Note: the PDK is modified. The flow below ran on IHP SG13G2 with a modified .lib file, in which the cells' delays, pin capacitances and power were randomly rescaled. The results are therefore not those of the original IHP SG13G2. The other PDK files (.lef, .gds, wire RC) are unchanged.

$ cat config.mk
export PLATFORM = ihp-sg13g2
export DESIGN_NAME = uart_rx_parity_flat
export DESIGN_NICKNAME = d
export VERILOG_FILES = /design/src/rtl/uart_rx_parity_pkg.sv /design/src/rtl/uart_rx_parity_if.sv /design/src/rtl/uart_rx_parity_sync_2ff.sv /design/src/rtl/uart_rx_parity.sv /design/src/flat_wrapper.sv
export SDC_FILE = /design/constraint.sdc
export NUM_CORES = 1
export LEC_CHECK = 0
export ABC_CLOCK_PERIOD_IN_PS = 3900
export BUFFER_PORTS_ARGS = -buffer_cell sg13g2_buf_2
export CORE_MARGIN = 25
export CORE_UTILIZATION = 56
export CTS_BUF_LIST = sg13g2_buf_2 sg13g2_buf_4 sg13g2_buf_8
export DETAILED_ROUTE_END_ITERATION = 10
export LIB_FILES = /design/modified/sg13g2_stdcell_typ_1p20V_25C.lib
export PLACE_DENSITY = 0.8
export REMOVE_ABC_BUFFERS = 1
export SYNTH_ARGS = -nofsm -noshare
export SYNTH_HDL_FRONTEND = slang
export SYNTH_SLANG_ARGS = --single-unit
$ cat constraint.sdc
create_clock -name clk -period 3.9 [get_ports clk]
set_input_delay 0.195 -clock clk [delete_from_list [all_inputs] [get_ports clk]]
set_output_delay 0.195 -clock clk [all_outputs]
set_load 0.05 [all_outputs]
$ cat src/rtl/uart_rx_parity_pkg.sv
`default_nettype none
// ============================================================================
//  Module      : uart_pkg
//  Description : Shared types and constants for the 8-bit UART link
//                (receiver state encoding, default sizes, parity selects).
//  Revision    : 1.0 - initial release
// ============================================================================
package uart_pkg;

   // Receiver state encoding
   typedef enum logic [2:0] {
      IDLE   = 3'd0,
      START  = 3'd1,
      DATA   = 3'd2,
      PARITY = 3'd3,
      STOP   = 3'd4
   } state_t;

   localparam int OVERSAMPLE_DEF = 16;
   localparam int DATA_BITS_DEF  = 8;

   // Parity selects, identical meaning on transmit and receive side
   localparam logic PARITY_EVEN = 1'b0;
   localparam logic PARITY_ODD  = 1'b1;

endpackage
`default_nettype wire

$ cat src/rtl/uart_rx_parity_if.sv
`default_nettype none
// ============================================================================
//  Module      : uart_rx_parity_if
//  Description : Line-side inputs and byte-side results of the UART receiver.
//                master = stimulus/consumer side, slave = receiver side.
//  Revision    : 1.0 - initial release
// ============================================================================
interface uart_rx_parity_if
   import uart_pkg::*;
#(
   parameter int DATA_BITS = DATA_BITS_DEF
);
   logic                 baud_tick;
   logic                 rx;
   logic                 parity_type;
   logic [DATA_BITS-1:0] data_out;
   logic                 data_valid;
   logic                 parity_err;
   logic                 frame_err;
   logic                 busy;

   modport master (
      output baud_tick, rx, parity_type,
      input  data_out, data_valid, parity_err, frame_err, busy
   );

   modport slave (
      input  baud_tick, rx, parity_type,
      output data_out, data_valid, parity_err, frame_err, busy
   );
endinterface
`default_nettype wire

$ cat src/rtl/uart_rx_parity_sync_2ff.sv
`default_nettype none
// ============================================================================
//  Module      : sync_2ff
//  Description : 1-bit two-flop synchroniser with configurable reset value.
//  Revision    : 1.0 - initial release
// ============================================================================
module sync_2ff #(
   parameter logic RESET_VAL = 1'b1
) (
   input  wire logic clk,
   input  wire logic rst,
   input  wire logic d,
   output logic      q
);
   logic meta;

   // Two back-to-back flops give the first stage a full cycle to settle
   always_ff @(posedge clk) begin
      if (rst) begin
         meta <= RESET_VAL;
         q    <= RESET_VAL;
      end else begin
         meta <= d;
         q    <= meta;
      end
   end
endmodule
`default_nettype wire

$ cat src/rtl/uart_rx_parity.sv
`default_nettype none
// ============================================================================
//  Module      : uart_rx_parity
//  Description : UART receiver, 1 start / DATA_BITS data (LSB first) /
//                1 parity / 1 stop. Mid-bit sampling on an oversampled
//                baud strobe; reports byte plus parity and framing errors.
//  Revision    : 1.0 - initial release
// ============================================================================
module uart_rx_parity
   import uart_pkg::*;
#(
   parameter int OVERSAMPLE = OVERSAMPLE_DEF,
   parameter int DATA_BITS  = DATA_BITS_DEF
) (
   input  wire logic         clk,
   input  wire logic         rst,
   uart_rx_parity_if.slave   bus
);
   localparam int TW = $clog2(OVERSAMPLE);
   localparam int BW = $clog2(DATA_BITS);

   localparam logic [TW-1:0] TICK_MID = TW'(OVERSAMPLE / 2 - 1);
   localparam logic [TW-1:0] TICK_END = TW'(OVERSAMPLE - 1);
   localparam logic [BW-1:0] LAST_BIT = BW'(DATA_BITS - 1);

   state_t               state;
   logic [TW-1:0]        tick_cnt;
   logic [BW-1:0]        bit_cnt;
   logic [DATA_BITS-1:0] shift_reg;
   logic                 perr;
   logic                 rx_s;
   logic                 rx_d;
   logic [DATA_BITS-1:0] data_out;
   logic                 data_valid;
   logic                 parity_err;
   logic                 frame_err;
   logic                 busy;

   sync_2ff #(
      .RESET_VAL (1'b1)
   ) u_sync (
      .clk (clk),
      .rst (rst),
      .d   (bus.rx),
      .q   (rx_s)
   );

   // Frame FSM: edge-triggered start, mid-bit sampling, registered results
   always_ff @(posedge clk) begin
      if (rst) begin
         state      <= IDLE;
         tick_cnt   <= '0;
         bit_cnt    <= '0;
         shift_reg  <= '0;
         perr       <= 1'b0;
         rx_d       <= 1'b1;
         data_out   <= '0;
         data_valid <= 1'b0;
         parity_err <= 1'b0;
         frame_err  <= 1'b0;
         busy       <= 1'b0;
      end else begin
         rx_d       <= rx_s;
         data_valid <= 1'b0;
         case (state)
            IDLE: begin
               // Only a genuine high-to-low transition starts a frame
               if (rx_d && !rx_s) begin
                  state    <= START;
                  tick_cnt <= '0;
                  busy     <= 1'b1;
               end
            end
            START: begin
               if (bus.baud_tick) begin
                  if (tick_cnt == TICK_MID) begin
                     tick_cnt <= '0;
                     bit_cnt  <= '0;
                     if (!rx_s) begin
                        state <= DATA;
                     end else begin
                        // Line back high at mid start bit: a glitch
                        state <= IDLE;
                        busy  <= 1'b0;
                     end
                  end else begin
                     tick_cnt <= tick_cnt + 1'b1;
                  end
               end
            end
            DATA: begin
               if (bus.baud_tick) begin
                  if (tick_cnt == TICK_END) begin
                     tick_cnt           <= '0;
                     shift_reg[bit_cnt] <= rx_s;
                     if (bit_cnt == LAST_BIT) begin
                        state <= PARITY;
                     end else begin
                        bit_cnt <= bit_cnt + 1'b1;
                     end
                  end else begin
                     tick_cnt <= tick_cnt + 1'b1;
                  end
               end
            end
            PARITY: begin
               if (bus.baud_tick) begin
                  if (tick_cnt == TICK_END) begin
                     tick_cnt <= '0;
                     perr     <= (rx_s != ((^shift_reg) ^ bus.parity_type));
                     state    <= STOP;
                  end else begin
                     tick_cnt <= tick_cnt + 1'b1;
                  end
               end
            end
            STOP: begin
               if (bus.baud_tick) begin
                  if (tick_cnt == TICK_END) begin
                     // Back to IDLE at mid stop bit so a following start
                     // edge in the second half is still caught
                     tick_cnt   <= '0;
                     data_out   <= shift_reg;
                     parity_err <= perr;
                     frame_err  <= ~rx_s;
                     data_valid <= 1'b1;
                     state      <= IDLE;
                     busy       <= 1'b0;
                  end else begin
                     tick_cnt <= tick_cnt + 1'b1;
                  end
               end
            end
            default: begin
               state <= IDLE;
               busy  <= 1'b0;
            end
         endcase
      end
   end

   assign bus.data_out   = data_out;
   assign bus.data_valid = data_valid;
   assign bus.parity_err = parity_err;
   assign bus.frame_err  = frame_err;
   assign bus.busy       = busy;

endmodule
`default_nettype wire

$ cat src/flat_wrapper.sv
// flat-port wrapper written by rule: the top's interface ports become plain ports
module uart_rx_parity_flat import uart_pkg::*;
#(
   parameter int OVERSAMPLE = OVERSAMPLE_DEF,
   parameter int DATA_BITS  = DATA_BITS_DEF
)
  (clk, rst, bus_baud_tick, bus_rx, bus_parity_type, bus_data_out, bus_data_valid, bus_parity_err, bus_frame_err, bus_busy);
  uart_rx_parity_if #(.DATA_BITS(DATA_BITS)) bus_i ();
  input  wire logic clk;
  input  wire logic rst;
  input wire logic [$bits(bus_i.baud_tick)-1:0] bus_baud_tick;
  input wire logic [$bits(bus_i.rx)-1:0] bus_rx;
  input wire logic [$bits(bus_i.parity_type)-1:0] bus_parity_type;
  output wire logic [$bits(bus_i.data_out)-1:0] bus_data_out;
  output wire logic [$bits(bus_i.data_valid)-1:0] bus_data_valid;
  output wire logic [$bits(bus_i.parity_err)-1:0] bus_parity_err;
  output wire logic [$bits(bus_i.frame_err)-1:0] bus_frame_err;
  output wire logic [$bits(bus_i.busy)-1:0] bus_busy;
  assign bus_i.baud_tick = bus_baud_tick;
  assign bus_i.rx = bus_rx;
  assign bus_i.parity_type = bus_parity_type;
  assign bus_data_out = bus_i.data_out;
  assign bus_data_valid = bus_i.data_valid;
  assign bus_parity_err = bus_i.parity_err;
  assign bus_frame_err = bus_i.frame_err;
  assign bus_busy = bus_i.busy;
  uart_rx_parity #(.OVERSAMPLE(OVERSAMPLE), .DATA_BITS(DATA_BITS)) u_core (.clk(clk), .rst(rst), .bus(bus_i));
endmodule
$ cat ihp-sg13g2_excerpts/config.mk
# Some lines of ihp-sg13g2/config.mk
# A value set with ?= is a default, which the design's own settings replace.
export DONT_USE_CELLS += \
sg13g2_lgcp_1 \
sg13g2_sighold \
sg13g2_slgcp_1 \
sg13g2_dfrbp_2
export IO_PLACER_V ?= Metal2
export IO_PLACER_H ?= Metal3
export MIN_ROUTING_LAYER    ?= Metal2
export MAX_ROUTING_LAYER    ?= Metal5
$ cat ihp-sg13g2_excerpts/tech.lef
# Some lines of ihp-sg13g2/lef/sg13g2_tech.lef
LAYER Metal1
  TYPE ROUTING ;
  DIRECTION HORIZONTAL ;
  PITCH 0.42 ;
  WIDTH 0.16 ;
END Metal1
LAYER Metal2
  TYPE ROUTING ;
  DIRECTION VERTICAL ;
  PITCH 0.48 ;
  WIDTH 0.20 ;
END Metal2
LAYER Metal3
  TYPE ROUTING ;
  DIRECTION HORIZONTAL ;
  PITCH 0.42 ;
  WIDTH 0.20 ;
END Metal3
LAYER Metal4
  TYPE ROUTING ;
  DIRECTION VERTICAL ;
  PITCH 0.48 ;
  WIDTH 0.20 ;
END Metal4
LAYER Metal5
  TYPE ROUTING ;
  DIRECTION HORIZONTAL ;
  PITCH 0.42 ;
  WIDTH 0.20 ;
END Metal5
# Some lines of ihp-sg13g2/lef/sg13g2_stdcell.lef
SITE CoreSite
  CLASS CORE ;
  SIZE 0.48 BY 3.78 ;
END CoreSite
$ cat ihp-sg13g2_excerpts/setRC.tcl
# Some lines of ihp-sg13g2/setRC.tcl
# kohm/um and pF/um, for estimates until the routed wires are extracted.
set_layer_rc -layer Metal2 -resistance 2.53519E-03 -capacitance 1.69121E-04
set_layer_rc -layer Metal3 -resistance 1.54329E-03 -capacitance 1.82832E-04
set_layer_rc -layer Metal4 -resistance 6.31424E-04 -capacitance 1.66454E-04
set_layer_rc -layer Metal5 -resistance 6.84051E-04 -capacitance 8.57431E-05
set_wire_rc -signal -resistance 2.07259E-03 -capacitance 1.73072E-04
set_wire_rc -clock -resistance 2.48603E-03 -capacitance 1.44812E-04
$ cat ihp-sg13g2_excerpts/modified/cells.lib
/* modified .lib: these are not the original PDK's values */
/* Excerpt of the modified library that the flow read. It holds, for a selection of cell families,
   the type with the most instances after synthesis (run 1). Some cells of the worst setup path
   after synthesis (run 1) are included. Some of that path's arcs have their delay table, with only
   the index points near the path's slews and loads. Where several tables fit an arc's edges, the
   slowest sets its delay; tables that set no delay on this path are left out. The other tables are
   samples, cut to their first index points. Everything else is left out. */
/* /design/modified/sg13g2_stdcell_typ_1p20V_25C.lib (modified) */
library (sg13g2_stdcell_typ_1p20V_25C) {
  delay_model : table_lookup;
  capacitive_load_unit (1,pf);
  leakage_power_unit : "1pW";
  time_unit : "1ns";
  voltage_unit : "1V";
  nom_voltage : 1.2;
  power_lut_template (POWER_7x7ds1) {
    variable_1 : input_transition_time;
    variable_2 : total_output_net_capacitance;
  }
  lu_table_template (TIMING_DELAY_7x7ds1) {
    variable_1 : input_net_transition;
    variable_2 : total_output_net_capacitance;
  }
  power_lut_template (passive_POWER_7x1ds1) {
    variable_1 : input_transition_time;
  }
  cell (sg13g2_a21oi_1) {
    area : 9.072;
    cell_leakage_power : 56.0937;
    pin (Y) {
      direction : "output";
      function : "!((A1*A2)+B1)";
      max_capacitance : 0.3;
      timing () {
        related_pin : "A1";
        timing_sense : negative_unate;
        timing_type : combinational;
        cell_rise (TIMING_DELAY_7x7ds1) {
          index_1 ("0.0186, 0.0966, 0.174");
          index_2 ("0.001, 0.0234, 0.039");
          values ( \
            "0.0562922, 0.214444, 0.322483", \
            "0.0871774, 0.253394, 0.361943", \
            "0.104084, 0.286142, 0.396072" \
          );
        }
      }
      internal_power () {
        related_pin : "B1";
        rise_power (POWER_7x7ds1) {
          index_1 ("0.0186, 0.0966, 0.174");
          index_2 ("0.001, 0.0234");
          values ( \
            "0.00145515, 0.00174549", \
            "0.00141658, 0.00158401", \
            "0.00151651, 0.00153434" \
          );
        }
      }
    }
    pin (A1) {
      direction : "input";
      capacitance : 0.00313448;
    }
    pin (A2) {
      direction : "input";
      capacitance : 0.00317147;
    }
    pin (B1) {
      direction : "input";
      capacitance : 0.00299342;
    }
  }
  cell (sg13g2_and2_1) {
    area : 9.072;
    cell_leakage_power : 61.9245;
    pin (X) {
      direction : "output";
      function : "(A*B)";
      max_capacitance : 0.3;
      timing () {
        related_pin : "B";
        timing_sense : positive_unate;
        timing_type : combinational;
        cell_fall (TIMING_DELAY_7x7ds1) {
          index_1 ("0.0186, 0.0966, 0.174");
          index_2 ("0.001, 0.0234, 0.039");
          values ( \
            "0.111215, 0.213517, 0.276963", \
            "0.176232, 0.280581, 0.344287", \
            "0.21876, 0.325548, 0.389472" \
          );
        }
      }
    }
    pin (A) {
      direction : "input";
      capacitance : 0.00236458;
    }
    pin (B) {
      direction : "input";
      capacitance : 0.00235859;
    }
  }
  cell (sg13g2_and4_2) {
    area : 16.3296;
    pin (X) {
      direction : "output";
      function : "(A*B*C*D)";
      max_capacitance : 0.6;
      timing () {
        related_pin : "C";
        timing_sense : positive_unate;
        timing_type : combinational;
        cell_rise (TIMING_DELAY_7x7ds1) {
          index_1 ("0.0186, 0.0966, 0.174");
          index_2 ("0.001, 0.0468");
          values ( \
            "0.297025, 0.475686", \
            "0.349516, 0.529496", \
            "0.391921, 0.573982" \
          );
        }
      }
    }
    pin (A) {
      direction : "input";
      capacitance : 0.00220751;
    }
    pin (B) {
      direction : "input";
      capacitance : 0.0023181;
    }
    pin (C) {
      direction : "input";
      capacitance : 0.00231606;
    }
    pin (D) {
      direction : "input";
      capacitance : 0.0023223;
    }
  }
  cell (sg13g2_buf_1) {
    area : 7.2576;
    cell_leakage_power : 54.0553;
    pin (X) {
      direction : "output";
      function : "A";
      max_capacitance : 0.3;
      timing () {
        related_pin : "A";
        timing_sense : positive_unate;
        timing_type : combinational;
        cell_rise (TIMING_DELAY_7x7ds1) {
          index_1 ("0.0186, 0.0966, 0.174");
          index_2 ("0.001, 0.0234, 0.039");
          values ( \
            "0.0909526, 0.211026, 0.290771", \
            "0.151843, 0.273087, 0.352961", \
            "0.189932, 0.312526, 0.392248" \
          );
        }
      }
    }
    pin (A) {
      direction : "input";
      capacitance : 0.0028066;
    }
  }
  cell (sg13g2_dfrbpq_1) {
    area : 48.9888;
    cell_leakage_power : 433.939;
    pin (Q) {
      direction : "output";
      function : "IQ";
      max_capacitance : 0.3;
      timing () {
        related_pin : "CLK";
        timing_sense : non_unate;
        timing_type : rising_edge;
        cell_rise (TIMING_DELAY_7x7ds1) {
          index_1 ("0.0186, 0.0966");
          index_2 ("0.001, 0.0234, 0.039");
          values ( \
            "0.239157, 0.338981, 0.405254", \
            "0.296641, 0.397344, 0.463795" \
          );
        }
      }
    }
    pin (CLK) {
      direction : "input";
      capacitance : 0.0025758;
      internal_power () {
        rise_power (passive_POWER_7x1ds1) {
          index_1 ("0.0186, 0.0966, 0.174");
          values ( \
            "0.00872697, 0.0084218, 0.00844265" \
          );
        }
      }
    }
    pin (D) {
      direction : "input";
      capacitance : 0.00132025;
    }
    pin (RESET_B) {
      direction : "input";
      capacitance : 0.00473059;
    }
    ff (IQ,IQN) {
      clear : "RESET_B'";
      clocked_on : "CLK";
      next_state : "D";
    }
  }
  cell (sg13g2_inv_1) {
    area : 5.4432;
    cell_leakage_power : 30.8716;
    pin (Y) {
      direction : "output";
      function : "!(A)";
      max_capacitance : 0.3;
      timing () {
        related_pin : "A";
        timing_sense : negative_unate;
        timing_type : combinational;
        cell_rise (TIMING_DELAY_7x7ds1) {
          index_1 ("0.0186, 0.0966");
          index_2 ("0.001, 0.0234");
          values ( \
            "0.0255002, 0.105272", \
            "0.0493934, 0.15795" \
          );
        }
      }
    }
    pin (A) {
      direction : "input";
      capacitance : 0.00237998;
    }
  }
  cell (sg13g2_mux2_1) {
    area : 18.144;
    cell_leakage_power : 155.194;
    pin (X) {
      direction : "output";
      function : "(!S*A0)+(S*A1)";
      max_capacitance : 0.3;
      timing () {
        related_pin : "S";
        timing_sense : negative_unate;
        timing_type : combinational;
        when : "(A0 * !A1)";
        cell_fall (TIMING_DELAY_7x7ds1) {
          index_1 ("0.0966, 0.174");
          index_2 ("0.001, 0.0234");
          values ( \
            "0.166832, 0.230857", \
            "0.187468, 0.251378" \
          );
        }
      }
    }
    pin (A0) {
      direction : "input";
      capacitance : 0.00244688;
    }
    pin (A1) {
      direction : "input";
      capacitance : 0.00253846;
    }
    pin (S) {
      direction : "input";
      capacitance : 0.00444427;
    }
  }
  cell (sg13g2_nand2_1) {
    area : 7.2576;
    cell_leakage_power : 38.9979;
    pin (Y) {
      direction : "output";
      function : "!(A*B)";
      max_capacitance : 0.3;
      internal_power () {
        related_pin : "B";
        rise_power (POWER_7x7ds1) {
          index_1 ("0.0186, 0.0966");
          index_2 ("0.001, 0.0234, 0.039");
          values ( \
            "0.00145779, 0.00156805, 0.00154961", \
            "0.00134379, 0.00146632, 0.0014702" \
          );
        }
      }
    }
    pin (A) {
      direction : "input";
      capacitance : 0.00256848;
    }
    pin (B) {
      direction : "input";
      capacitance : 0.00265053;
    }
  }
  cell (sg13g2_nand4_1) {
    area : 10.8864;
    pin (Y) {
      direction : "output";
      function : "!(A*B*C*D)";
      max_capacitance : 0.3;
      timing () {
        related_pin : "C";
        timing_sense : negative_unate;
        timing_type : combinational;
        cell_fall (TIMING_DELAY_7x7ds1) {
          index_1 ("0.0186, 0.0966, 0.174");
          index_2 ("0.001, 0.0234");
          values ( \
            "0.076814, 0.249401", \
            "0.101695, 0.278489", \
            "0.11908, 0.303775" \
          );
        }
      }
    }
    pin (A) {
      direction : "input";
      capacitance : 0.00255522;
    }
    pin (B) {
      direction : "input";
      capacitance : 0.0026792;
    }
    pin (C) {
      direction : "input";
      capacitance : 0.00269587;
    }
    pin (D) {
      direction : "input";
      capacitance : 0.00266941;
    }
  }
  cell (sg13g2_nor2_1) {
    area : 7.2576;
    cell_leakage_power : 50.5833;
    pin (Y) {
      direction : "output";
      function : "!(A+B)";
      max_capacitance : 0.3;
    }
    pin (A) {
      direction : "input";
      capacitance : 0.00386166;
    }
    pin (B) {
      direction : "input";
      capacitance : 0.00370721;
    }
  }
  cell (sg13g2_nor3_1) {
    area : 9.072;
    pin (Y) {
      direction : "output";
      function : "!(A+B+C)";
      max_capacitance : 0.3;
      timing () {
        related_pin : "B";
        timing_sense : negative_unate;
        timing_type : combinational;
        cell_rise (TIMING_DELAY_7x7ds1) {
          index_1 ("0.174, 0.3294, 0.6408");
          index_2 ("0.001, 0.0234");
          values ( \
            "0.155144, 0.448684", \
            "0.184149, 0.517812", \
            "0.22259, 0.634607" \
          );
        }
      }
    }
    pin (A) {
      direction : "input";
      capacitance : 0.00382394;
    }
    pin (B) {
      direction : "input";
      capacitance : 0.00383827;
    }
    pin (C) {
      direction : "input";
      capacitance : 0.00368143;
    }
  }
  cell (sg13g2_o21ai_1) {
    area : 9.072;
    cell_leakage_power : 69.652;
    pin (Y) {
      direction : "output";
      function : "!((A1+A2)*B1)";
      max_capacitance : 0.3;
      timing () {
        related_pin : "A1";
        timing_sense : negative_unate;
        timing_type : combinational;
        cell_rise (TIMING_DELAY_7x7ds1) {
          index_1 ("0.0186, 0.0966");
          index_2 ("0.001, 0.0234, 0.039");
          values ( \
            "0.101599, 0.339913, 0.503096", \
            "0.144929, 0.389169, 0.552781" \
          );
        }
      }
    }
    pin (A1) {
      direction : "input";
      capacitance : 0.00296696;
    }
    pin (A2) {
      direction : "input";
      capacitance : 0.00293973;
    }
    pin (B1) {
      direction : "input";
      capacitance : 0.00282447;
    }
  }
  cell (sg13g2_or2_1) {
    area : 9.072;
    cell_leakage_power : 80.4265;
    pin (X) {
      direction : "output";
      function : "(A+B)";
      max_capacitance : 0.3;
      timing () {
        related_pin : "A";
        timing_sense : positive_unate;
        timing_type : combinational;
        cell_rise (TIMING_DELAY_7x7ds1) {
          index_1 ("0.0186, 0.0966, 0.174");
          index_2 ("0.001, 0.0234");
          values ( \
            "0.105406, 0.228778", \
            "0.174902, 0.299252", \
            "0.219719, 0.345696" \
          );
        }
      }
    }
    pin (A) {
      direction : "input";
      capacitance : 0.0021725;
    }
    pin (B) {
      direction : "input";
      capacitance : 0.00202147;
    }
  }
  cell (sg13g2_tiehi) {
    area : 7.2576;
    cell_leakage_power : 51.6788;
    pin (L_HI) {
      direction : "output";
      function : "1";
    }
  }
  cell (sg13g2_xnor2_1) {
    area : 14.5152;
    cell_leakage_power : 130.494;
    pin (Y) {
      direction : "output";
      function : "!(A^B)";
      max_capacitance : 0.3;
      timing () {
        related_pin : "A";
        timing_sense : non_unate;
        timing_type : combinational;
        cell_rise (TIMING_DELAY_7x7ds1) {
          index_1 ("0.0186, 0.0966, 0.174");
          index_2 ("0.001, 0.0234, 0.039");
          values ( \
            "0.0821381, 0.281487, 0.417284", \
            "0.123726, 0.33006, 0.466407", \
            "0.149561, 0.372014, 0.509539" \
          );
        }
      }
    }
    pin (A) {
      direction : "input";
      capacitance : 0.00668993;
    }
    pin (B) {
      direction : "input";
      capacitance : 0.00605509;
    }
  }
}
(results with the modified .lib)
## The excerpt's cells in the synthesized netlist (run 1)

Instances and area:

| cell type | count | area (um2) |
|---|---|---|
| dfrbpq_1 | 34 | 1665.6 |
| nand2_1 | 26 | 188.7 |
| a21oi_1 | 25 | 226.8 |
| nor2_1 | 15 | 108.9 |
| o21ai_1 | 10 | 90.7 |
| xnor2_1 | 9 | 130.6 |
| and2_1 | 9 | 81.6 |
| nor3_1 | 8 | 72.6 |
| mux2_1 | 7 | 127.0 |
| nand4_1 | 7 | 76.2 |
| buf_1 | 4 | 29.0 |
| inv_1 | 4 | 21.8 |
| or2_1 | 3 | 27.2 |
| and4_2 | 1 | 16.3 |
| tiehi | 1 | 7.3 |
| other types (17) | 41 | 489.9 |
| all cells | 204 | 3360.2 |

## Worst setup path after synthesis (run 1), arc by arc

OpenSTA, ideal clock, no wires.

- Kind: register -> register
- Launch clock arrival: 0.0000 ns

Arcs:

| cell type | timing arc | edge in and out | input slew (ns) | load capacitance (pF) | arc delay (ns) | arrival at the output (ns) |
|---|---|---|---|---|---|---|
| dfrbpq_1 | CLK -> Q | rise -> rise | 0.0000 | 0.0190 | 0.3054 | 0.3054 |
| and4_2 | C -> X | rise -> rise | 0.1319 | 0.0141 | 0.4208 | 0.7262 |
| nand4_1 | C -> Y | rise -> fall | 0.1170 | 0.0202 | 0.2592 | 0.9854 |
| nor3_1 | B -> Y | fall -> rise | 0.2487 | 0.0045 | 0.2178 | 1.2032 |
| mux2_1 | S -> X | rise -> fall | 0.1678 | 0.0023 | 0.1896 | 1.3927 |
| and2_1 | B -> X | fall -> fall | 0.0334 | 0.0013 | 0.1250 | 1.5177 |

- Arrival: 1.5177 ns
- Required time: 3.7138 ns
- Path slack: 2.1961 ns

(results with the modified .lib)
==> results of run 1 <==
worst paths after layout:
check	startpoint	to	depth (start not counted)
setup / recovery	u_core.state[0]$_SDFFE_PP0P_	u_core.bus.frame_err$_SDFFE_PP0P_	6
hold / removal	rst	u_core.shift_reg[7]$_SDFFE_PP0P_	2
setup reg to reg	u_core.state[0]$_SDFFE_PP0P_	u_core.bus.frame_err$_SDFFE_PP0P_	6
hold reg to reg	u_core.bus.data_out[2]$_SDFFE_PP0P_	u_core.bus.data_out[2]$_SDFFE_PP0P_	2
kinds of logic after synthesis:
logic type             after synthesis  share of synthesized area (%)
AND/OR/NAND/NOR                     94                           25.1
AO/OA/AOI/OAI                       43                           12.6
flip-flops                          34                           49.6
buffers and inverters               15                           4.48
XOR/XNOR                            10                           4.32
multiplexers                         7                           3.78
other                                1                          0.216
synth_stat cells (all sizes together):
master	n	area, um2
nor4	4	65.3
tiehi	1	7.26
nand3	8	72.6
a22oi	1	10.8
nand2b	6	54.4
a221oi	3	43.5
nand2	26	189
xnor2	9	131
o21ai	10	90.7
nor3	8	72.6
a21oi	25	227
buf	9	114
nand3b	1	12.7
nor2b	3	27.2
a21o	4	50.8
dfrbpq	34	1670
or2	4	38.1
and2	9	81.6
mux2	7	127
and4	2	30.8
nand4	7	76.2
nor2	15	109
xor2	1	14.5
or3	1	12.7
inv	6	36.3
cell type report:
| type | instances | area (um2) |
|---|---|---|
| tie cells | 34 | 247 |
| multi-input cells | 154 | 1540 |
| clock inverters | 6 | 32.7 |
| clock buffers | 9 | 131 |
| fillers | 313 | 1930 |
| flip-flops and latches | 34 | 1670 |
| repair buffers | 28 | 232 |
| inverters | 6 | 36.3 |
power by group through the flow:
stage | Sequential [mW] | Combinational (mW) | Clock [mW]
floorplan | 0.382 | 0.0126 | 0
global placement | 0.379 | 0.0246 | 0
detailed placement | 0.379 | 0.0251 | 0
CTS | 0.370 | 0.0252 | 0.146
global route | 0.370 | 0.0297 | 0.163
finish | 0.371 | 0.0255 | 0.141
per-stage QoR:
stage	hold WS [ns]	util, %	cell area, um2	power, mW	worst slack [ns]
6_report	0.0315	66.8	3880	0.537	1.60
2_1_floorplan	0.270	-	3490	0.395	2.19
5_1_grt	0.00545	66.8	3880	0.563	1.31
3_5_place_dp	0.423	64.0	3720	0.404	1.66
3_3_place_gp	0.414	64.0	3720	0.403	1.73
4_1_cts	0.0206	66.8	3880	0.542	1.60
worst reg2reg max path, stage delays in order, from the launching register on:
cell             delay, ns
sg13g2_dfrbpq_1       0.37
sg13g2_buf_1          0.34
sg13g2_nor2_1         0.44
sg13g2_nand4_1        0.38
sg13g2_buf_1          0.37
sg13g2_a21oi_1        0.15
sg13g2_nor2_1         0.06
layer usage:
metal / global-route usage [%] / vias up / routed length [um]
Metal1: - / 830 / -
Metal2: 12.8 / 659 / 2820
Metal3: 7.58 / 25 / 2340
Metal4: 0.0291 / 0 / 120
Metal5: 0 / - / 0
==> results.yml, run 1 <==
global_routing:
  grt_usage_pct: 4.96
  global_route.overflow_total: 0
  first_pass_grt_wire_length_um: 8870
  grt_max_degree: 9
  antenna_found_initial: 0
  number_of_global_route_vias_before_repair: 1482
final_layout:
  syn_to_final_growth_pct: 15.5
  n_antenna_cell: 0
  layout.cells.most_common_list: "sg13g2_dfrbpq_1 (34), sg13g2_tiehi (34), sg13g2_nand2_1 (26)"
  post_route_cells_drive_above_1_share_pct: 11.4
  design.final.nets: 272
  instances_no_fill: 271
worst_setup_path:
  critical_path_buf_inv_count: 2
  worst_path_max_delay_cell: "sg13g2_nor2_1"
  cp_max_fo: 8
  r2r_setup_slack_ns: 1.60
  worstSetupPathType: "reg2reg"
  worstPathRequired_ns: 4.17
  cells_traversed_along_the_worst_timing_path: "buf_1 -> nor2_1 -> nand4_1 -> buf_1 -> a21oi_1 -> nor2_1"
  critPathArrivalTime_ns: 2.57
  cp-end-kind: "flop"
  setup.worst_path.start_class: "flop"
  path_delay_family: "simple AND/OR/NAND/NOR gates"
  largest_stage_delay_on_the_critical_path_ns: 0.44
drt:
  drt-wirelength-per-cell_um: 19.5
  drtAntennaViolNets: 0
  vias_per_cell: 5.59
  detailedRoute.firstIterationViolations: 72
  wl_um: 5280
  vias: 1514
  detail_route.first_pass.iterations: 4
  dr_drc_count: 0
floorplanning:
  fp.dieW_um: 127
  rows: 20
  floorplan_core_area_mm2: 0.00581
  die_height_um: 127
  initial_utilization_pct: 57.9
  design.portCount: 17
  dieArea_mm2: 0.0162
  total_number_of_tap_cells: 0
run:
  drv_cap: 0
pwr:
  p_clk_share_pct: 26.2
  comb_power_share_pct: 4.8
  vdd_drop_max_v: 0.00187
  internal_power_uw: 433
  leak_pwr_nw: 107
  share_seq_of_total_power_pct: 69.0
  net-switching-power_uw: 104
  power_density_cells_mw_per_mm2: 138
  sw_frac_of_total_pct: 19.3
clock_network:
  cts_setup_buffers: 0
  clockRootBuffer: "sg13g2_buf_4"
  clkLatencyLatePin_ns: 0.47
  cts-root-to-sink-buffers: 2
  tritoncts: "done"
  cts_hold_buf: 0
  htree_num_levels: 3
  cts.reportedPaths.clkPinSlew_ns: 0.09
  cts_repair_resize_count: 0
  cts_inserted_buffers: 9
  cts.sinks: 34
synth:
  ys_ff_latch: 34
  synthCells: 204
  yosys_warnings: 1
  synth_cell_types: 32
  syn_avg_cell_area_um2: 16.5
  syn-cell-area_mm2: 0.00336
  yosysSeqAreaShare_pct: 49.6
timing:
  relSlewSlack_pct: 83.3
  fmax_mhz: 435
  clock_skew_ns: 0.0156
  final_period_minus_worst_setup_slack_ns: 2.30
  period_share_pct: 59.0
  fanout_violations: 0
  maxSlewViolCount: 0
  setup-violations-final: 0
  tightest_slew_ns: 0.419
  hold_viol_final: 0
  fin_tns_setup_ns: 0
  grt_setup_unrepaired: "no"
placed_design:
  port_buffers: 16
  place_inst: 256
  place.gp.congestion: 0.485
  detailedPlacementHpwl_um: 4120
min_path:
  worst_min_delay_path_class: "in2reg"
run_status:
  run_status: "complete, no violations"
No activity file was read; power rests on OpenSTA's default activity.
==> run 2: changes to the inputs <==
--- a/config.mk
+++ b/config.mk
@@ -5,10 +5,10 @@
 export SDC_FILE = /design/constraint.sdc
 export NUM_CORES = 1
 export LEC_CHECK = 0
-export ABC_CLOCK_PERIOD_IN_PS = 3900
+export ABC_CLOCK_PERIOD_IN_PS = 1850
 export BUFFER_PORTS_ARGS = -buffer_cell sg13g2_buf_2
 export CORE_MARGIN = 25
-export CORE_UTILIZATION = 56
+export CORE_UTILIZATION = 54
 export CTS_BUF_LIST = sg13g2_buf_2 sg13g2_buf_4 sg13g2_buf_8
 export DETAILED_ROUTE_END_ITERATION = 10
 export LIB_FILES = /design/modified/sg13g2_stdcell_typ_1p20V_25C.lib
==> constraint.sdc (replaced) <==
create_clock -name clk -period 1.85 [get_ports clk]
set_input_delay 0.0925 -clock clk [delete_from_list [all_inputs] [get_ports clk]]
set_output_delay 0.0925 -clock clk [all_outputs]
set_load 0.05 [all_outputs]
(results with the modified .lib)
==> results.yml, run 2 (synthesis gave the netlist of run 1 again) <==
worst_setup_path:
  r2r_setup_slack_ns: 0.03
  largest_stage_delay_on_the_critical_path_ns: 0.41
  worstPathRequired_ns: 2.16
  critPathArrivalTime_ns: 2.12
  cp-end-kind: "flop"
  worst_path_max_delay_cell: "sg13g2_and4_2"
  reg2reg_to: "u_core.shift_reg[4]$_SDFFE_PP0P_"
  cp_max_fo: 5
  critical_path.startpoint: "u_core.tick_cnt[2]$_SDFFE_PP0P_"
  worstSetupPathType: "reg2reg"
  cells_traversed_along_the_worst_timing_path: "and4_2 -> nand4_1 -> buf_1 -> nor4_2 -> mux2_1 -> and2_1"
  critical_path_buf_inv_count: 1
  worstRegToRegCells: 6
  path_delay_family: "simple AND/OR/NAND/NOR gates"
  regToRegStartpoint: "u_core.tick_cnt[2]$_SDFFE_PP0P_"
  setup.worst_path.start_class: "flop"
final_layout:
  n_antenna_cell: 0
  multi_input_gate_area_in_the_final_layout_mm2: 0.00158
  layout.cells.most_common_list: "sg13g2_tiehi (34), sg13g2_dfrbpq_1 (28), sg13g2_nand2_1 (26)"
  post_route_cells_drive_above_1_share_pct: 17.1
  layout.filler_cells: 281
  design.final.nets: 293
  regArea_mm2: 0.00168
  syn_to_final_growth_pct: 24.1
  final_common_cell: "sg13g2_tiehi"
timing:
  grt_setup_unrepaired: "yes"
  final_period_minus_worst_setup_slack_ns: 1.82
  clock_skew_ns: 0.0103
  fanout_violations: 0
  fin_tns_setup_ns: 0
  maxSlewViolCount: 0
  setup-violations-final: 0
  tightest_slew_ns: 0.343
  relSlewSlack_pct: 86.3
  period_share_pct: 98.1
  fmax_mhz: 551
  hold_viol_final: 0
floorplanning:
  rows: 20
  design.portCount: 17
  fp.dieW_um: 129
  initial_utilization_pct: 56.8
  floorplan_core_area_mm2: 0.00591
  die_height_um: 129
  dieArea_mm2: 0.0166
  total_number_of_tap_cells: 0
min_path:
  min_path_cells: 2
  worst_min_delay_path_class: "in2reg"
  timing.hold.worst.start: "rst"
  worst_hold_path.endpoint: "u_core.rx_d$_SDFF_PP1_"
drt:
  wl_um: 5650
  dr_wl_metal3_um: 2520
  detailroute.wirelength.metal4_um: 194
  vias: 1623
  detail_route.first_pass.iterations: 4
  drt-wirelength-per-cell_um: 19.3
  drtAntennaViolNets: 0
  wirelength_metal2_um: 2940
  detailedRoute.firstIterationViolations: 85
  dr_drc_count: 0
  vias_per_cell: 5.56
clock_network:
  cts-root-to-sink-buffers: 2
  htree_num_levels: 3
  cts.reportedPaths.clkPinSlew_ns: 0.08
  tritoncts: "done"
  cts_inserted_buffers: 9
  cts.sinks: 34
  clkLatencyLatePin_ns: 0.47
  clockRootBuffer: "sg13g2_buf_4"
global_routing:
  global_route.overflow_total: 0
  number_of_global_route_vias_before_repair: 1608
  grt_usage_pct: 5.15
  grt_max_degree: 9
  antenna_found_initial: 0
  first_pass_grt_wire_length_um: 9460
run:
  drv_cap: 0
placed_design:
  detailedPlacementHpwl_um: 4240
  place.gp.congestion: 0.442
  port_buffers: 16
pwr:
  design_power_total_mw: 1.14
  vdd_drop_max_v: 0.00203
  leak_pwr_nw: 104
  power_density_cells_mw_per_mm2: 273
run_status:
  run_status: "complete, no violations"
run 2: what timing repair did:
| action | 4_1_cts | 5_1_grt |
|---|---|---|
| setup buffers | 0 | 5 |
| setup endpoints to repair | 0 | 20 |
| hold buffers | 2 | 1 |
| hold endpoints to repair | 2 | 1 |
| gates resized for setup | 0 | 17 |
run 2: worst max path at each step:
stage | to | slack, ns | cells past startpoint
after global placement | u_core.tick_cnt[0]$_SDFFE_PP0P_ | 0.06 | 5
after floorplan | u_core.state[0]$_SDFFE_PP0P_ | 0.14 | 5
after CTS | u_core.bus.data_out[5]$_SDFFE_PP0P_ | 0.006 | 6
after global routing | u_core.shift_reg[5]$_SDFFE_PP0P_ | -0.06 | 6
after detailed placement | u_core.shift_reg[4]$_SDFFE_PP0P_ | 0.06 | 5
final | u_core.shift_reg[4]$_SDFFE_PP0P_ | 0.03 | 6
run 2: worst reg2reg max path: stages, from the launching register on:
cell and delay, ns:
sg13g2_dfrbpq_2 0.34, sg13g2_and4_2 0.41, sg13g2_nand4_1 0.19, sg13g2_buf_1 0.22
sg13g2_nor4_2 0.17, sg13g2_mux2_1 0.20, sg13g2_and2_1 0.14
run 2: layout make-up:
type	count	share of cell area, %
Sequential cell	34	40.2
Multi-Input combinational cell	154	37.8
Timing Repair Buffer	49	11.3
Tie cell	34	5.92
Clock buffer	9	3.13
Inverter	6	0.870
Clock inverter	6	0.783
run 2: metrics by stage:
stage | hold slack (ns) | instance area, um2 | std cells | worst slack (ns) | utilization [%]
2_1_floorplan | 0.168 | 3490 | 228 | 0.136 | -
6_report | 0.0168 | 4170 | 292 | 0.0343 | 70.5
5_1_grt | 0.0183 | 4170 | 292 | -0.0620 | 70.5
4_1_cts | 0.000995 | 4040 | 286 | 0.00646 | 68.3
3_3_place_gp | 0.399 | 3850 | 269 | 0.0632 | 65.0
3_5_place_dp | 0.413 | 3850 | 269 | 0.0582 | 65.0
run 2: where the power goes:
| group | total, mW | internal (mW) | switching (mW) |
|---|---|---|---|
| sequential | 0.783 | 0.778 | 0.00466 |
| combinational | 0.0607 | 0.0178 | 0.0428 |
| clock | 0.295 | 0.122 | 0.172 |
| total | 1.14 | 0.919 | 0.220 |
run 2: metal layers:
metal / part of all wire [%] / vias to the layer above / GRT usage, %
Metal5: 0 / - / 0
Metal4: 3.4 / 0 / 0
Metal3: 45 / 37 / 8.25
Metal2: 52 / 710 / 12.9
Metal1: - / 876 / -
==> run 3: changes to the inputs <==
--- a/config.mk
+++ b/config.mk
@@ -5,14 +5,15 @@
 export SDC_FILE = /design/constraint.sdc
 export NUM_CORES = 1
 export LEC_CHECK = 0
+export ABC_AREA = 1
 export ABC_CLOCK_PERIOD_IN_PS = 1850
 export BUFFER_PORTS_ARGS = -buffer_cell sg13g2_buf_2
 export CORE_MARGIN = 25
-export CORE_UTILIZATION = 54
+export CORE_UTILIZATION = 55
 export CTS_BUF_LIST = sg13g2_buf_2 sg13g2_buf_4 sg13g2_buf_8
 export DETAILED_ROUTE_END_ITERATION = 10
 export LIB_FILES = /design/modified/sg13g2_stdcell_typ_1p20V_25C.lib
-export PLACE_DENSITY = 0.8
+export PLACE_DENSITY = 0.81
 export REMOVE_ABC_BUFFERS = 1
 export SYNTH_ARGS = -nofsm -noshare
 export SYNTH_HDL_FRONTEND = slang
(results with the modified .lib)
==> results.yml, run 3 <==
timing:
  hold_viol_final: 0
  final.hold.worst_slack_ns: 0.0809
  relSlewSlack_pct: 89.0
  clock_skew_ns: 0.00784
  tightest_slew_ns: 0.275
  setup-violations-final: 0
  fmax_mhz: 604
  grt_setup_unrepaired: "no"
  fin_tns_setup_ns: 0
  fanout_violations: 0
  period_share_pct: 89.5
  final_period_minus_worst_setup_slack_ns: 1.66
  maxSlewViolCount: 0
pwr:
  power_density_cells_mw_per_mm2: 345
  leak_pwr_nw: 120
  vdd_drop_max_v: 0.00311
  design_power_total_mw: 1.47
clock_network:
  cts_inserted_buffers: 9
  htree_num_levels: 3
  tritoncts: "done"
  clkLatencyLatePin_ns: 0.48
  clockRootBuffer: "sg13g2_buf_4"
  cts.sinks: 34
  cts-root-to-sink-buffers: 2
  cts.reportedPaths.clkPinSlew_ns: 0.08
drt:
  wl_um: 5560
  dr_wl_metal3_um: 2350
  drtAntennaViolNets: 0
  detail_route.first_pass.iterations: 4
  vias_per_cell: 4.84
  wirelength_metal2_um: 2970
  vias: 1756
  drt-wirelength-per-cell_um: 15.3
  dr_drc_count: 0
  detailedRoute.firstIterationViolations: 132
  detailroute.wirelength.metal4_um: 233
worst_setup_path:
  worstPathRequired_ns: 2.14
  cp_max_fo: 6
  path_delay_family: "buffers and inverters"
  critPathArrivalTime_ns: 1.95
  setup.worst_path.start_class: "flop"
  regToRegStartpoint: "u_core.tick_cnt[1]$_SDFFE_PP0P_"
  largest_stage_delay_on_the_critical_path_ns: 0.36
  worstSetupPathType: "reg2reg"
  cells_traversed_along_the_worst_timing_path: "nand3_1 -> inv_2 -> nand3_1 -> nor2_2 -> inv_2 -> buf_2 -> o21ai_1 -> nand2_1 -> inv_1"
  cp-end-kind: "flop"
  worstRegToRegCells: 9
  r2r_setup_slack_ns: 0.19
  reg2reg_to: "u_core.bus.data_out[4]$_SDFFE_PP0P_"
  worst_path_max_delay_cell: "sg13g2_dfrbpq_1"
  critical_path_buf_inv_count: 4
final_layout:
  layout.cells.most_common_list: "sg13g2_nand2_1 (89), sg13g2_inv_1 (70), sg13g2_nand3_1 (39)"
  layout.filler_cells: 340
  stdcell_area_mm2: 0.00424
  design.final.nets: 364
  regArea_mm2: 0.00167
  post_route_cells_drive_above_1_share_pct: 10.2
  multi_input_gate_area_in_the_final_layout_mm2: 0.00152
  layout.core_utilization_pct: 66.3
  n_antenna_cell: 0
  syn_to_final_growth_pct: 16.9
  final_common_cell: "sg13g2_nand2_1"
global_routing:
  number_of_global_route_vias_before_repair: 1760
  grt_usage_pct: 4.87
  grt_max_degree: 9
  first_pass_grt_wire_length_um: 9590
  global_route.overflow_total: 0
  antenna_found_initial: 0
synth:
  ys_ff_latch: 34
  synth_largest_type_area_fraction_pct: 45.9
  yosys-top-cells-area: "sg13g2_dfrbpq_1 (46%), sg13g2_nand2_1 (18%), sg13g2_nand3_1 (9.7%)"
  synth.top_cells.by_count: "sg13g2_nand2_1 (89), sg13g2_inv_1 (64), sg13g2_nand3_1 (39)"
  synthCells: 291
  yosys_warnings: 1
  synth-simple-area-share_pct: 36.4
  yosys.area.top_type: "sg13g2_dfrbpq_1"
  yosys_most_used_dff: "sg13g2_dfrbpq_1"
  syn_avg_cell_area_um2: 12.5
  synth_cell_types: 18
  yosys.area_share.xor_xnor_pct: 0.400
  yosysSeqAreaShare_pct: 45.9
  syn-cell-area_mm2: 0.00363
  post-synth-top-count-cell: "sg13g2_nand2_1"
  share_of_the_synthesized_area_in_compound_gates_ao_oa_aoi_oai_pct: 5.05
  muxShareOfSynthArea_pct: 0
  largest_family_of_logic_cells_by_synthesized_area: "simple AND/OR/NAND/NOR gates"
floorplanning:
  total_number_of_tap_cells: 0
  rows: 21
  fp.dieW_um: 131
  die_height_um: 131
  floorplan_core_area_mm2: 0.00640
  design.portCount: 17
  initial_utilization_pct: 56.7
  dieArea_mm2: 0.0172
placed_design:
  detailedPlacementHpwl_um: 4450
  placed_cell_areas_mm2: 0.00403
  place.gp.congestion: 0.470
  port_buffers: 16
min_path:
  worst_min_delay_path_class: "in2reg"
  timing.hold.worst.start: "bus_baud_tick"
  worst_hold_path.endpoint: "u_core.bit_cnt[2]$_SDFFE_PP0P_"
  min_path_cells: 7
run_status:
  run_status: "complete, no violations"
run:
  drv_cap: 0
run 3: cell type report:
type / count / share of cell area [%]
Sequential cell: 34 / 39.3
Multi-Input combinational cell: 182 / 35.7
Inverter: 68 / 8.89
Timing Repair Buffer: 30 / 6.41
Tie cell: 34 / 5.81
Clock buffer: 9 / 3.08
Clock inverter: 6 / 0.770
run 3: how the worst max path moves through the flow:
stage	startpoint	depth (start not counted)	end
final	u_core.tick_cnt[1]$_SDFFE_PP0P_	9	u_core.bus.data_out[4]$_SDFFE_PP0P_
after global routing	u_core.state[1]$_SDFFE_PP0P_	8	u_core.bus.data_out[4]$_SDFFE_PP0P_
after CTS	u_core.tick_cnt[0]$_SDFFE_PP0P_	9	u_core.bus.data_out[4]$_SDFFE_PP0P_
after detailed placement	u_core.tick_cnt[0]$_SDFFE_PP0P_	9	u_core.bus.data_out[4]$_SDFFE_PP0P_
after global placement	u_core.tick_cnt[0]$_SDFFE_PP0P_	9	u_core.bus.data_out[6]$_SDFFE_PP0P_
after floorplan	u_core.tick_cnt[0]$_SDFFE_PP0P_	8	u_core.bus.data_out[0]$_SDFFE_PP0P_
run 3: kinds of logic after synthesis:
family / after synthesis
and+or+nand+nor: 162
buffers and inverters: 74
DFF: 34
AOI/OAI and AO/OA: 19
xor gates and xnor gates: 1
other: 1
run 3: power by group:
part,switching (mW),total (mW),internal (mW)
Combinational,0.214,0.305,0.0907
Sequential,0.0313,0.861,0.830
Clock,0.176,0.299,0.123
Total,0.422,1.47,1.04
run 3: timing repair:
action,4_1_cts,5_1_grt
setup buffers,0,1
pin swaps,0,0
endpoints found under the hold margin,7,0
hold buffers,2,0
resized for setup,1,3
setup endpoints to repair,1,10
run 3: worst reg2reg max path: cells and delay by family, from the launching register on:
family | cells | stage delay [ns]
AOI/OAI and AO/OA | 1 | 0.17
buffers and inverters | 4 | 0.49
DFF | 1 | 0.36
and+or+nand+nor | 4 | 0.45
run 3: per-layer routing:
metal	up-vias	track usage, %	share of wire, %
Metal3	46	7.32	42
Metal2	699	12.8	53
Metal4	0	0	4.2
Metal1	1011	-	-
Metal5	-	0	0
run 3: through the flow:
step / std cells / setup WS, ns
global route: 363 / 0.0299
CTS: 362 / 0.0458
detailed placement: 345 / 0.0516
floorplan: 318 / 0.464
finish: 363 / 0.194
global placement: 343 / 0.196
